$ cat src/rtl/calc_port_arbiter_if.sv
// Bundle of the four request/response ports plus the shared ALU issue/return
// path. The arbiter attaches through the slave modport; whatever drives the
// requests and models the ALU uses the master modport.
interface calc_port_arbiter_if #(
    parameter int DATA_W = 32,
    parameter int CMD_W  = 4
);
    logic [CMD_W-1:0]  req1_cmd_in, req2_cmd_in, req3_cmd_in, req4_cmd_in;
    logic [DATA_W-1:0] req1_data_in, req2_data_in, req3_data_in, req4_data_in;
    logic [1:0]        out_resp1, out_resp2, out_resp3, out_resp4;
    logic [DATA_W-1:0] out_data1, out_data2, out_data3, out_data4;
    logic              alu_valid;
    logic [CMD_W-1:0]  alu_cmd;
    logic [DATA_W-1:0] alu_op1, alu_op2;
    logic              alu_done;
    logic [1:0]        alu_resp;
    logic [DATA_W-1:0] alu_data;

    modport slave (
        input  req1_cmd_in, req2_cmd_in, req3_cmd_in, req4_cmd_in,
        input  req1_data_in, req2_data_in, req3_data_in, req4_data_in,
        input  alu_done, alu_resp, alu_data,
        output out_resp1, out_resp2, out_resp3, out_resp4,
        output out_data1, out_data2, out_data3, out_data4,
        output alu_valid, alu_cmd, alu_op1, alu_op2
    );

    modport master (
        output req1_cmd_in, req2_cmd_in, req3_cmd_in, req4_cmd_in,
        output req1_data_in, req2_data_in, req3_data_in, req4_data_in,
        output alu_done, alu_resp, alu_data,
        input  out_resp1, out_resp2, out_resp3, out_resp4,
        input  out_data1, out_data2, out_data3, out_data4,
        input  alu_valid, alu_cmd, alu_op1, alu_op2
    );
endinterface

$ cat src/rtl/calc_port_arbiter.sv
// Four-port request sequencer in front of one shared ALU. Each port captures a
// two-cycle cmd/op1,op2 transfer, a round-robin arbiter picks one complete
// request at a time, issues it (or rejects an illegal command locally) and
// returns the result as a single-cycle pulse on the originating port.
module calc_port_arbiter #(
    parameter int DATA_W  = 32,
    parameter int CMD_W   = 4,
    parameter int TIMEOUT = 16
) (
    input logic                c_clk,
    input logic                reset,
    calc_port_arbiter_if.slave bus
);
    localparam int CNT_W = $clog2(TIMEOUT + 1);

    typedef enum logic [1:0] {P_IDLE, P_OP2, P_PEND} port_st_t;
    typedef enum logic [1:0] {A_ARB, A_ISSUE, A_WAIT, A_RESP} arb_st_t;

    logic [3:0][CMD_W-1:0]  w_cmd_in;
    logic [3:0][DATA_W-1:0] w_data_in;
    logic [3:0]             w_pend;
    logic [3:0][CMD_W-1:0]  w_pcmd;
    logic [3:0][DATA_W-1:0] w_pop1;
    logic [3:0][DATA_W-1:0] w_pop2;

    arb_st_t                r_ast;
    logic [1:0]             r_last;
    logic [1:0]             r_gnt;
    logic [CNT_W-1:0]       r_cnt;
    logic                   r_alu_valid;
    logic [CMD_W-1:0]       r_alu_cmd;
    logic [DATA_W-1:0]      r_alu_op1;
    logic [DATA_W-1:0]      r_alu_op2;
    logic [3:0][1:0]        r_out_resp;
    logic [3:0][DATA_W-1:0] r_out_data;

    logic                   w_any;
    logic [1:0]             w_sel;
    logic                   w_legal;

    assign w_cmd_in  = {bus.req4_cmd_in, bus.req3_cmd_in, bus.req2_cmd_in, bus.req1_cmd_in};
    assign w_data_in = {bus.req4_data_in, bus.req3_data_in, bus.req2_data_in, bus.req1_data_in};

    // Per-port capture: cmd+op1, then op2, then hold until our response cycle.
    for (genvar i = 0; i < 4; i++) begin : g_port
        port_st_t          r_st;
        logic [CMD_W-1:0]  r_cmd;
        logic [DATA_W-1:0] r_op1;
        logic [DATA_W-1:0] r_op2;

        // Capture FSM; commands arriving outside IDLE are dropped silently.
        always_ff @(posedge c_clk or posedge reset) begin
            if (reset) begin
                r_st  <= P_IDLE;
                r_cmd <= '0;
                r_op1 <= '0;
                r_op2 <= '0;
            end else begin
                case (r_st)
                    P_IDLE: if (w_cmd_in[i] != '0) begin
                        r_cmd <= w_cmd_in[i];
                        r_op1 <= w_data_in[i];
                        r_st  <= P_OP2;
                    end
                    P_OP2: begin
                        r_op2 <= w_data_in[i];
                        r_st  <= P_PEND;
                    end
                    P_PEND: if (r_ast == A_RESP && r_gnt == 2'(i)) r_st <= P_IDLE;
                    default: r_st <= P_IDLE;
                endcase
            end
        end

        assign w_pend[i] = (r_st == P_PEND);
        assign w_pcmd[i] = r_cmd;
        assign w_pop1[i] = r_op1;
        assign w_pop2[i] = r_op2;
    end

    // Round-robin pick: first pending port after the last grant (wraps to last).
    always_comb begin
        w_any = 1'b0;
        w_sel = r_last;
        for (int k = 1; k <= 4; k++) begin
            if (!w_any && w_pend[r_last + 2'(k)]) begin
                w_any = 1'b1;
                w_sel = r_last + 2'(k);
            end
        end
    end

    assign w_legal = w_pcmd[w_sel] inside {CMD_W'(1), CMD_W'(2), CMD_W'(5), CMD_W'(6)};

    // Arbiter FSM; all outputs are registered single-cycle pulses.
    always_ff @(posedge c_clk or posedge reset) begin
        if (reset) begin
            r_ast       <= A_ARB;
            r_last      <= 2'd3;
            r_gnt       <= 2'd0;
            r_cnt       <= '0;
            r_alu_valid <= 1'b0;
            r_alu_cmd   <= '0;
            r_alu_op1   <= '0;
            r_alu_op2   <= '0;
            r_out_resp  <= '0;
            r_out_data  <= '0;
        end else begin
            r_alu_valid <= 1'b0;
            r_alu_cmd   <= '0;
            r_alu_op1   <= '0;
            r_alu_op2   <= '0;
            r_out_resp  <= '0;
            r_out_data  <= '0;
            case (r_ast)
                A_ARB: if (w_any) begin
                    r_last <= w_sel;
                    r_gnt  <= w_sel;
                    if (w_legal) begin
                        r_alu_valid <= 1'b1;
                        r_alu_cmd   <= w_pcmd[w_sel];
                        r_alu_op1   <= w_pop1[w_sel];
                        r_alu_op2   <= w_pop2[w_sel];
                        r_ast       <= A_ISSUE;
                    end else begin
                        r_out_resp[w_sel] <= 2'd2;
                        r_ast             <= A_RESP;
                    end
                end
                A_ISSUE: begin
                    r_cnt <= '0;
                    r_ast <= A_WAIT;
                end
                A_WAIT: begin
                    // A done arriving on the last allowed cycle still wins.
                    if (bus.alu_done) begin
                        r_out_resp[r_gnt] <= bus.alu_resp;
                        r_out_data[r_gnt] <= bus.alu_data;
                        r_ast             <= A_RESP;
                    end else if (r_cnt == CNT_W'(TIMEOUT)) begin
                        r_out_resp[r_gnt] <= 2'd3;
                        r_ast             <= A_RESP;
                    end else begin
                        r_cnt <= r_cnt + 1'b1;
                    end
                end
                default: r_ast <= A_ARB;
            endcase
        end
    end

    assign bus.alu_valid = r_alu_valid;
    assign bus.alu_cmd   = r_alu_cmd;
    assign bus.alu_op1   = r_alu_op1;
    assign bus.alu_op2   = r_alu_op2;
    assign bus.out_resp1 = r_out_resp[0];
    assign bus.out_resp2 = r_out_resp[1];
    assign bus.out_resp3 = r_out_resp[2];
    assign bus.out_resp4 = r_out_resp[3];
    assign bus.out_data1 = r_out_data[0];
    assign bus.out_data2 = r_out_data[1];
    assign bus.out_data3 = r_out_data[2];
    assign bus.out_data4 = r_out_data[3];
endmodule

$ cat src/flat_wrapper.sv
// flat-port wrapper written by rule: the top's interface ports become plain ports
module calc_port_arbiter_flat 
#(
    parameter int DATA_W  = 32,
    parameter int CMD_W   = 4,
    parameter int TIMEOUT = 16
)
  (c_clk, reset, bus_req1_cmd_in, bus_req2_cmd_in, bus_req3_cmd_in, bus_req4_cmd_in, bus_req1_data_in, bus_req2_data_in, bus_req3_data_in, bus_req4_data_in, bus_alu_done, bus_alu_resp, bus_alu_data, bus_out_resp1, bus_out_resp2, bus_out_resp3, bus_out_resp4, bus_out_data1, bus_out_data2, bus_out_data3, bus_out_data4, bus_alu_valid, bus_alu_cmd, bus_alu_op1, bus_alu_op2);
  calc_port_arbiter_if #(.DATA_W(DATA_W), .CMD_W(CMD_W)) bus_i ();
  input logic c_clk;
  input logic reset;
  input wire logic [$bits(bus_i.req1_cmd_in)-1:0] bus_req1_cmd_in;
  input wire logic [$bits(bus_i.req2_cmd_in)-1:0] bus_req2_cmd_in;
  input wire logic [$bits(bus_i.req3_cmd_in)-1:0] bus_req3_cmd_in;
  input wire logic [$bits(bus_i.req4_cmd_in)-1:0] bus_req4_cmd_in;
  input wire logic [$bits(bus_i.req1_data_in)-1:0] bus_req1_data_in;
  input wire logic [$bits(bus_i.req2_data_in)-1:0] bus_req2_data_in;
  input wire logic [$bits(bus_i.req3_data_in)-1:0] bus_req3_data_in;
  input wire logic [$bits(bus_i.req4_data_in)-1:0] bus_req4_data_in;
  input wire logic [$bits(bus_i.alu_done)-1:0] bus_alu_done;
  input wire logic [$bits(bus_i.alu_resp)-1:0] bus_alu_resp;
  input wire logic [$bits(bus_i.alu_data)-1:0] bus_alu_data;
  output wire logic [$bits(bus_i.out_resp1)-1:0] bus_out_resp1;
  output wire logic [$bits(bus_i.out_resp2)-1:0] bus_out_resp2;
  output wire logic [$bits(bus_i.out_resp3)-1:0] bus_out_resp3;
  output wire logic [$bits(bus_i.out_resp4)-1:0] bus_out_resp4;
  output wire logic [$bits(bus_i.out_data1)-1:0] bus_out_data1;
  output wire logic [$bits(bus_i.out_data2)-1:0] bus_out_data2;
  output wire logic [$bits(bus_i.out_data3)-1:0] bus_out_data3;
  output wire logic [$bits(bus_i.out_data4)-1:0] bus_out_data4;
  output wire logic [$bits(bus_i.alu_valid)-1:0] bus_alu_valid;
  output wire logic [$bits(bus_i.alu_cmd)-1:0] bus_alu_cmd;
  output wire logic [$bits(bus_i.alu_op1)-1:0] bus_alu_op1;
  output wire logic [$bits(bus_i.alu_op2)-1:0] bus_alu_op2;
  assign bus_i.req1_cmd_in = bus_req1_cmd_in;
  assign bus_i.req2_cmd_in = bus_req2_cmd_in;
  assign bus_i.req3_cmd_in = bus_req3_cmd_in;
  assign bus_i.req4_cmd_in = bus_req4_cmd_in;
  assign bus_i.req1_data_in = bus_req1_data_in;
  assign bus_i.req2_data_in = bus_req2_data_in;
  assign bus_i.req3_data_in = bus_req3_data_in;
  assign bus_i.req4_data_in = bus_req4_data_in;
  assign bus_i.alu_done = bus_alu_done;
  assign bus_i.alu_resp = bus_alu_resp;
  assign bus_i.alu_data = bus_alu_data;
  assign bus_out_resp1 = bus_i.out_resp1;
  assign bus_out_resp2 = bus_i.out_resp2;
  assign bus_out_resp3 = bus_i.out_resp3;
  assign bus_out_resp4 = bus_i.out_resp4;
  assign bus_out_data1 = bus_i.out_data1;
  assign bus_out_data2 = bus_i.out_data2;
  assign bus_out_data3 = bus_i.out_data3;
  assign bus_out_data4 = bus_i.out_data4;
  assign bus_alu_valid = bus_i.alu_valid;
  assign bus_alu_cmd = bus_i.alu_cmd;
  assign bus_alu_op1 = bus_i.alu_op1;
  assign bus_alu_op2 = bus_i.alu_op2;
  calc_port_arbiter #(.DATA_W(DATA_W), .CMD_W(CMD_W), .TIMEOUT(TIMEOUT)) u_core (.c_clk(c_clk), .reset(reset), .bus(bus_i));
endmodule
$ cat config.mk
export PLATFORM = asap7
export DESIGN_NAME = calc_port_arbiter_flat
export DESIGN_NICKNAME = d
export VERILOG_FILES = /design/src/rtl/calc_port_arbiter_if.sv /design/src/rtl/calc_port_arbiter.sv /design/src/flat_wrapper.sv
export SDC_FILE = /design/constraint.sdc
export NUM_CORES = 1
export LEC_CHECK = 0
export BUFFER_PORTS_ARGS = -buffer_cell BUFx4_ASAP7_75t_R
export CAP_MARGIN = 10
export CORE_AREA = 2 2 26.6 26.8
export CORNER = BC
export CTS_CLUSTER_SIZE = 10
export DETAILED_ROUTE_END_ITERATION = 10
export DIE_AREA = 0 0 28.6 28.8
export PLACE_DENSITY = 0.77
export SLEW_MARGIN = 40
export SYNTH_ARGS = -nofsm -noshare
export SYNTH_HDL_FRONTEND = slang
export SYNTH_SLANG_ARGS = --single-unit
export TNS_END_PERCENT = 10
$ cat constraint.sdc
# times in ps, capacitances in fF
create_clock -name c_clk -period 2530 [get_ports c_clk]
set_clock_uncertainty 10 [all_clocks]
set_input_delay 506 -clock c_clk [delete_from_list [all_inputs] [get_ports c_clk]]
set_output_delay 506 -clock c_clk [all_outputs]
set_load 10 [all_outputs]
## Yosys cells after proc, flatten, opt, wreduce, memory -nomap -nowiden

Cells that the tools add are included.

- Register bits after elaboration: 496
- Logic and storage cells: 179

- $add $sub $neg: 4
- $lt $le $gt $ge: 8
- Equality and inequality tests: 31
- Muxes and demuxes: 67
- Bitwise gates (word level): 2
- Reduce and logical (&&, ||, !) cells: 35

Operator list:

| kind | number |
|---|---|
| $mux W32 | 9 |
| $mux W128 | 2 |
| $and A128 B128 Y128 | 1 |
| $bmux W32 S2 | 2 |
| $demux W32 S2 | 1 |
| $mux W2 | 18 |
| $mux W8 | 4 |
| $pmux W2 S3 | 5 |
| $reduce_and A2 Y1 | 10 |
| $reduce_bool A4 Y1 | 5 |
| $lt A2 B3 Y1 const B | 6 |
| $eq A2 B2 Y1 const B | 8 |
| $mux W4 | 4 |
| $pmux W8 S2 | 1 |
| $eq A2 B1 Y1 const B | 6 |
| $logic_not A2 Y1 | 6 |
| $ne A2 B2 Y1 const B | 6 |
| $mux W1 | 11 |
| $mux W5 | 2 |
| $ne A2 B1 Y1 const B | 5 |
| $pmux W5 S2 | 1 |
| $logic_and A1 B1 Y1 | 9 |
| $and A8 B8 Y8 | 1 |
| $bmux W1 S2 | 4 |
| other kinds (14) | 20 |

## Logic depth before layout (Yosys ltp)

- Word-level depth: 20
- Depth in mapped cells: 12
- Mapped depth without buffers: 8

## Least setup slack after synthesis

Ideal clock, no wire load.

- Kind: input port to flip-flop
- From: input port bus_req2_cmd_in[2]
- To: register u_core.g_port[1].r_op1[10]
- Setup time: 14.7 ps
- Arrival: 630.5 ps
- Path slack: 1874.8 ps
- Cell stages on the path: 6
- Cell sequence: OR4x1 > NAND3x1 > BUFx2 > BUFx2 > OR2x2 > OA21x2

- Longest elaborated chain between the ends: 2

RTL lines:

| item | RTL line | source |
|---|---|---|
| start: declaration | flat_wrapper.sv:13 | `input wire logic [$bits(bus_i.req2_cmd_in)-1:0] bus_req2_cmd_in;` |
| $reduce_bool A4 Y1 | calc_port_arbiter.sv:60 | `P_IDLE: if (w_cmd_in[i] != '0) begin` |
| $reduce_and A2 Y1 (no line) | n/a |  |
| end signal: assignment | calc_port_arbiter.sv:62 | `r_op1 <= w_data_in[i];` |
| end: declaration | calc_port_arbiter.sv:48 | `logic [DATA_W-1:0] r_op1;` |

Every way passes these cells.
A chain may end at the register's enable or synchronous reset.

==> reports/metrics.cfg <==
[layout]
final_net_count = 3139
layout-drive-gt1-share_pct = 40.2
area_delta_synth_final_pct = 25.1
nFillCells = 2928
diodes = 0
utilization_pct = 67.2

[floorplan]
initial_core_util_pct = 53.7
io_pins = 386
die_w_um = 28.6
core_sq_um = 602
num_rows = 91
die_y_um = 28.8
dieArea_sq_um = 824

[setup_path]
crit_type = in2async
critPathRequiredTime_ps = 2613
worstPathArrival_ps = 817
r2r_cells = 10
crit_fanout = 90
critPathMaxStageDelay_ps = 46
crit_slowest_cell = BUFx6f
cp-end-kind = asynchronous set/reset pin
path_cells = BUFx4 > INVx3 > BUFx16f > BUFx16f > BUFx6f > BUFx16f > BUFx16f > BUFx6f
cp_common_cell = BUFx16f
cp-start-kind = input port

[detailed_routing]
drt-wirelength-per-cell_um = 2.52
drtAntennaViolNets = 0
drc = 0
avgViaCountPerCell = 7.10
drt_first_pass_iters = 4
first_iter_violations = 597
vias = 22300
drt_wl_total_mm = 7.93

[worst_hold_path]
hold_depth = 2
holdCritPathClass = reg2reg

[timing]
setup_tns_ps = 0
fmax_mhz = 1360
rsz0062_at_grt = no
setup_viol_count_final = 0
fin_crit_sh_pct = 29.0
period_needed_ps = 733
finalHoldViolCount = 0
holdWs_ps = 38.5
drv_slew = 0
worst_pin_slew_ps = 203
slew_headroom_pct = 36.6

[grt]
grt_pass1_vias = 20100
grt_max_degree = 138
grt_pass1_wl_mm = 11.8
grt_overflow = 0
grt_usage_pct = 11.2

[outcome]
status = completed

[placed_design]
routabilityCongestion = 0.587
io_buffers = 384
dp_hpwl_mm = 5.51

[synth]
synthCells = 2121
ys_ff_latch = 495
synthDistinctLibCells = 31
synth_seq_area_share_pct = 58.0
yosysWarnings = 1
ys_async_sr_fraction_pct = 100
synth.avg_cell_area_sq_um = 0.153
syn_area_sq_um = 324
synth_ff_type = DFFASRHQNx1

[pwr]
p_leak_nw = 207
peakVddDrop_mv = 2.14
power_per_cell_area_mw_per_mm2 = 3990

[cts]
cts_buffers = 55
cts.path.max_buffers = 3
h-tree-depth = 2
cts_sinks = 495
cts_tree = built
holdBufCountCts = 0
cts_setup_buffers = 0
clk_latency_ps = 81
clk_pin_slew_ps = 9
cts_root_buf = BUFx8
cts.repair.resized = 0

[job]
maxCapViolCount = 0

[layout make-up]
class                      instances  area (sq um)  share of cell area, %
clock buffer                      55          16.9                   4.18
clock inverter                     4          1.11                  0.274
inverter                         362          16.0                   3.94
multi-input combinational       1125           110                   27.2
sequential                       495           188                   46.3
tap                              182          5.31                   1.31
tie                              496          21.7                   5.36
timing repair buffer             423          46.1                   11.4
[cell usage after synthesis, types with 3 or more instances]
library cell,instances,area (sq um)
OR2x2,75,6.56
AO21x1,44,3.85
OR4x1,10,1.02
AND3x1,20,1.75
NAND3x1,5,0.802
INVx2,3,0.175
BUFx3,3,0.262
AND2x2,144,12.6
OR3x1,46,4.02
OA211x2,198,23.1
OAI21x1,6,0.700
NOR2x1,3,0.262
NAND2x1,281,24.6
AND4x1,4,0.408
BUFx2,131,9.55
DFFASRHQNx1,495,188
OA21x2,275,28.1
INVx1,359,15.7
BUFx6f,3,0.437
[registers in the layout, indices dropped and copies added, names as in the netlist]
| register | flops |
|---|---|
| u_core.g_port.r_op1 | 128 |
| u_core.g_port.r_op2 | 128 |
| u_core.bus.alu_op1 | 32 |
| u_core.bus.alu_op2 | 32 |
| u_core.bus.out_data1 | 32 |
| u_core.bus.out_data2 | 32 |
| u_core.bus.out_data3 | 32 |
| u_core.bus.out_data4 | 32 |
| u_core.g_port.r_cmd | 16 |
| u_core.g_port.r_st | 8 |
| u_core.r_cnt | 5 |
| u_core.bus.alu_cmd | 3 |
| u_core.bus.out_resp1 | 2 |
| u_core.bus.out_resp2 | 2 |
| u_core.bus.out_resp3 | 2 |
| u_core.bus.out_resp4 | 2 |
| u_core.r_ast | 2 |
| u_core.r_gnt | 2 |
| u_core.r_last | 2 |
| u_core.bus.alu_valid | 1 |
[final timing paths]
| check | slack (ps) | end | startpoint |
|---|---|---|---|
| worst max-delay path | 1797 | u_core.g_port[0].r_op1[2] | reset |
| worst min-delay path | 39 | u_core.g_port[0].r_cmd[0] | u_core.g_port[0].r_cmd[0] |
| worst max register to register | 2004 | u_core.bus.alu_op1[15] | u_core.g_port[2].r_st[0] |
| worst min register to register | 39 | u_core.g_port[0].r_cmd[0] | u_core.g_port[0].r_cmd[0] |
| max in group c_clk | 1826 | u_core.g_port[3].r_op1[30] | bus_req4_cmd_in[2] |
| min in group asynchronous | 430 | u_core.bus.out_data4[7] | reset |
[report_power, final]
group	leakage (nW)	total, mW	internal [mW]	switching (mW)
Sequential	56.0	0.478	0.413	0.0654
Clock	17.8	0.315	0.194	0.121
Combinational	134	0.823	0.379	0.444
[logic make-up after synthesis]
| family | share of synthesized area [%] |
|---|---|
| and+or+nand+nor | 16.2 |
| AOI/OAI and AO/OA | 17.6 |
| buffers and inverters | 8.08 |
| DFF | 58.0 |
| xor gates and xnor gates | 0.153 |
| other | 0.0270 |
[layout by cell type, fill, tap and decap left out, types with 2 or more instances in the layout]
master,count
BUFx6f,14
AND3x1,20
BUFx8,5
OR2x2,75
NOR2x1,3
DFFASRHQNx1,495
BUFx4,384
AND5x1,2
OA21x2,275
OR4x1,10
INVx1,355
BUFx16f,60
INVx2,6
CKINVDCx16,2
NAND3x2,3
TIEHIx1,495
NAND3x1,2
AND4x1,4
BUFx12f,2
OA211x2,198
AO221x1,2
AOI22x1,2
AOI21x1,2
NAND2x2,2
OAI21x1,6
NAND2x1,280
BUFx3,13
AO21x1,44
AND2x2,144
OR3x1,46
[stage by stage]
| stage | power (mW) | setup slack (ps) | area [sq um] | std cells |
|---|---|---|---|---|
| final | 1.62 | 1797 | 405 | 3142 |
| after global placement | 1.27 | 1655 | 381 | 3060 |
| after CTS | 1.60 | 1811 | 400 | 3122 |
| after detailed placement | 1.28 | 1736 | 382 | 3063 |
| after floorplan | 1.19 | 739 | 345 | 2615 |
| after global routing | 1.66 | 1790 | 405 | 3142 |
[worst max-delay path, delay by kind of cell]
| kind | cells | cell delay [ps] |
|---|---|---|
| buffers and inverters | 8 | 197 |
[layer usage]
metal | part of all wire (%) | routed length (um) | up-vias | track usage, %
M5 | 4.3 | 339 | 6 | 2.86
M3 | 47 | 3730 | 1870 | 22.1
M1 | - | - | 7878 | -
M7 | 0 | 0 | - | 0
M2 | 33 | 2590 | 12300 | 25.1
M6 | 0.10 | 8 | 0 | 0
M4 | 16 | 1270 | 309 | 5.39
No activity file was read; power rests on OpenSTA's default activity.
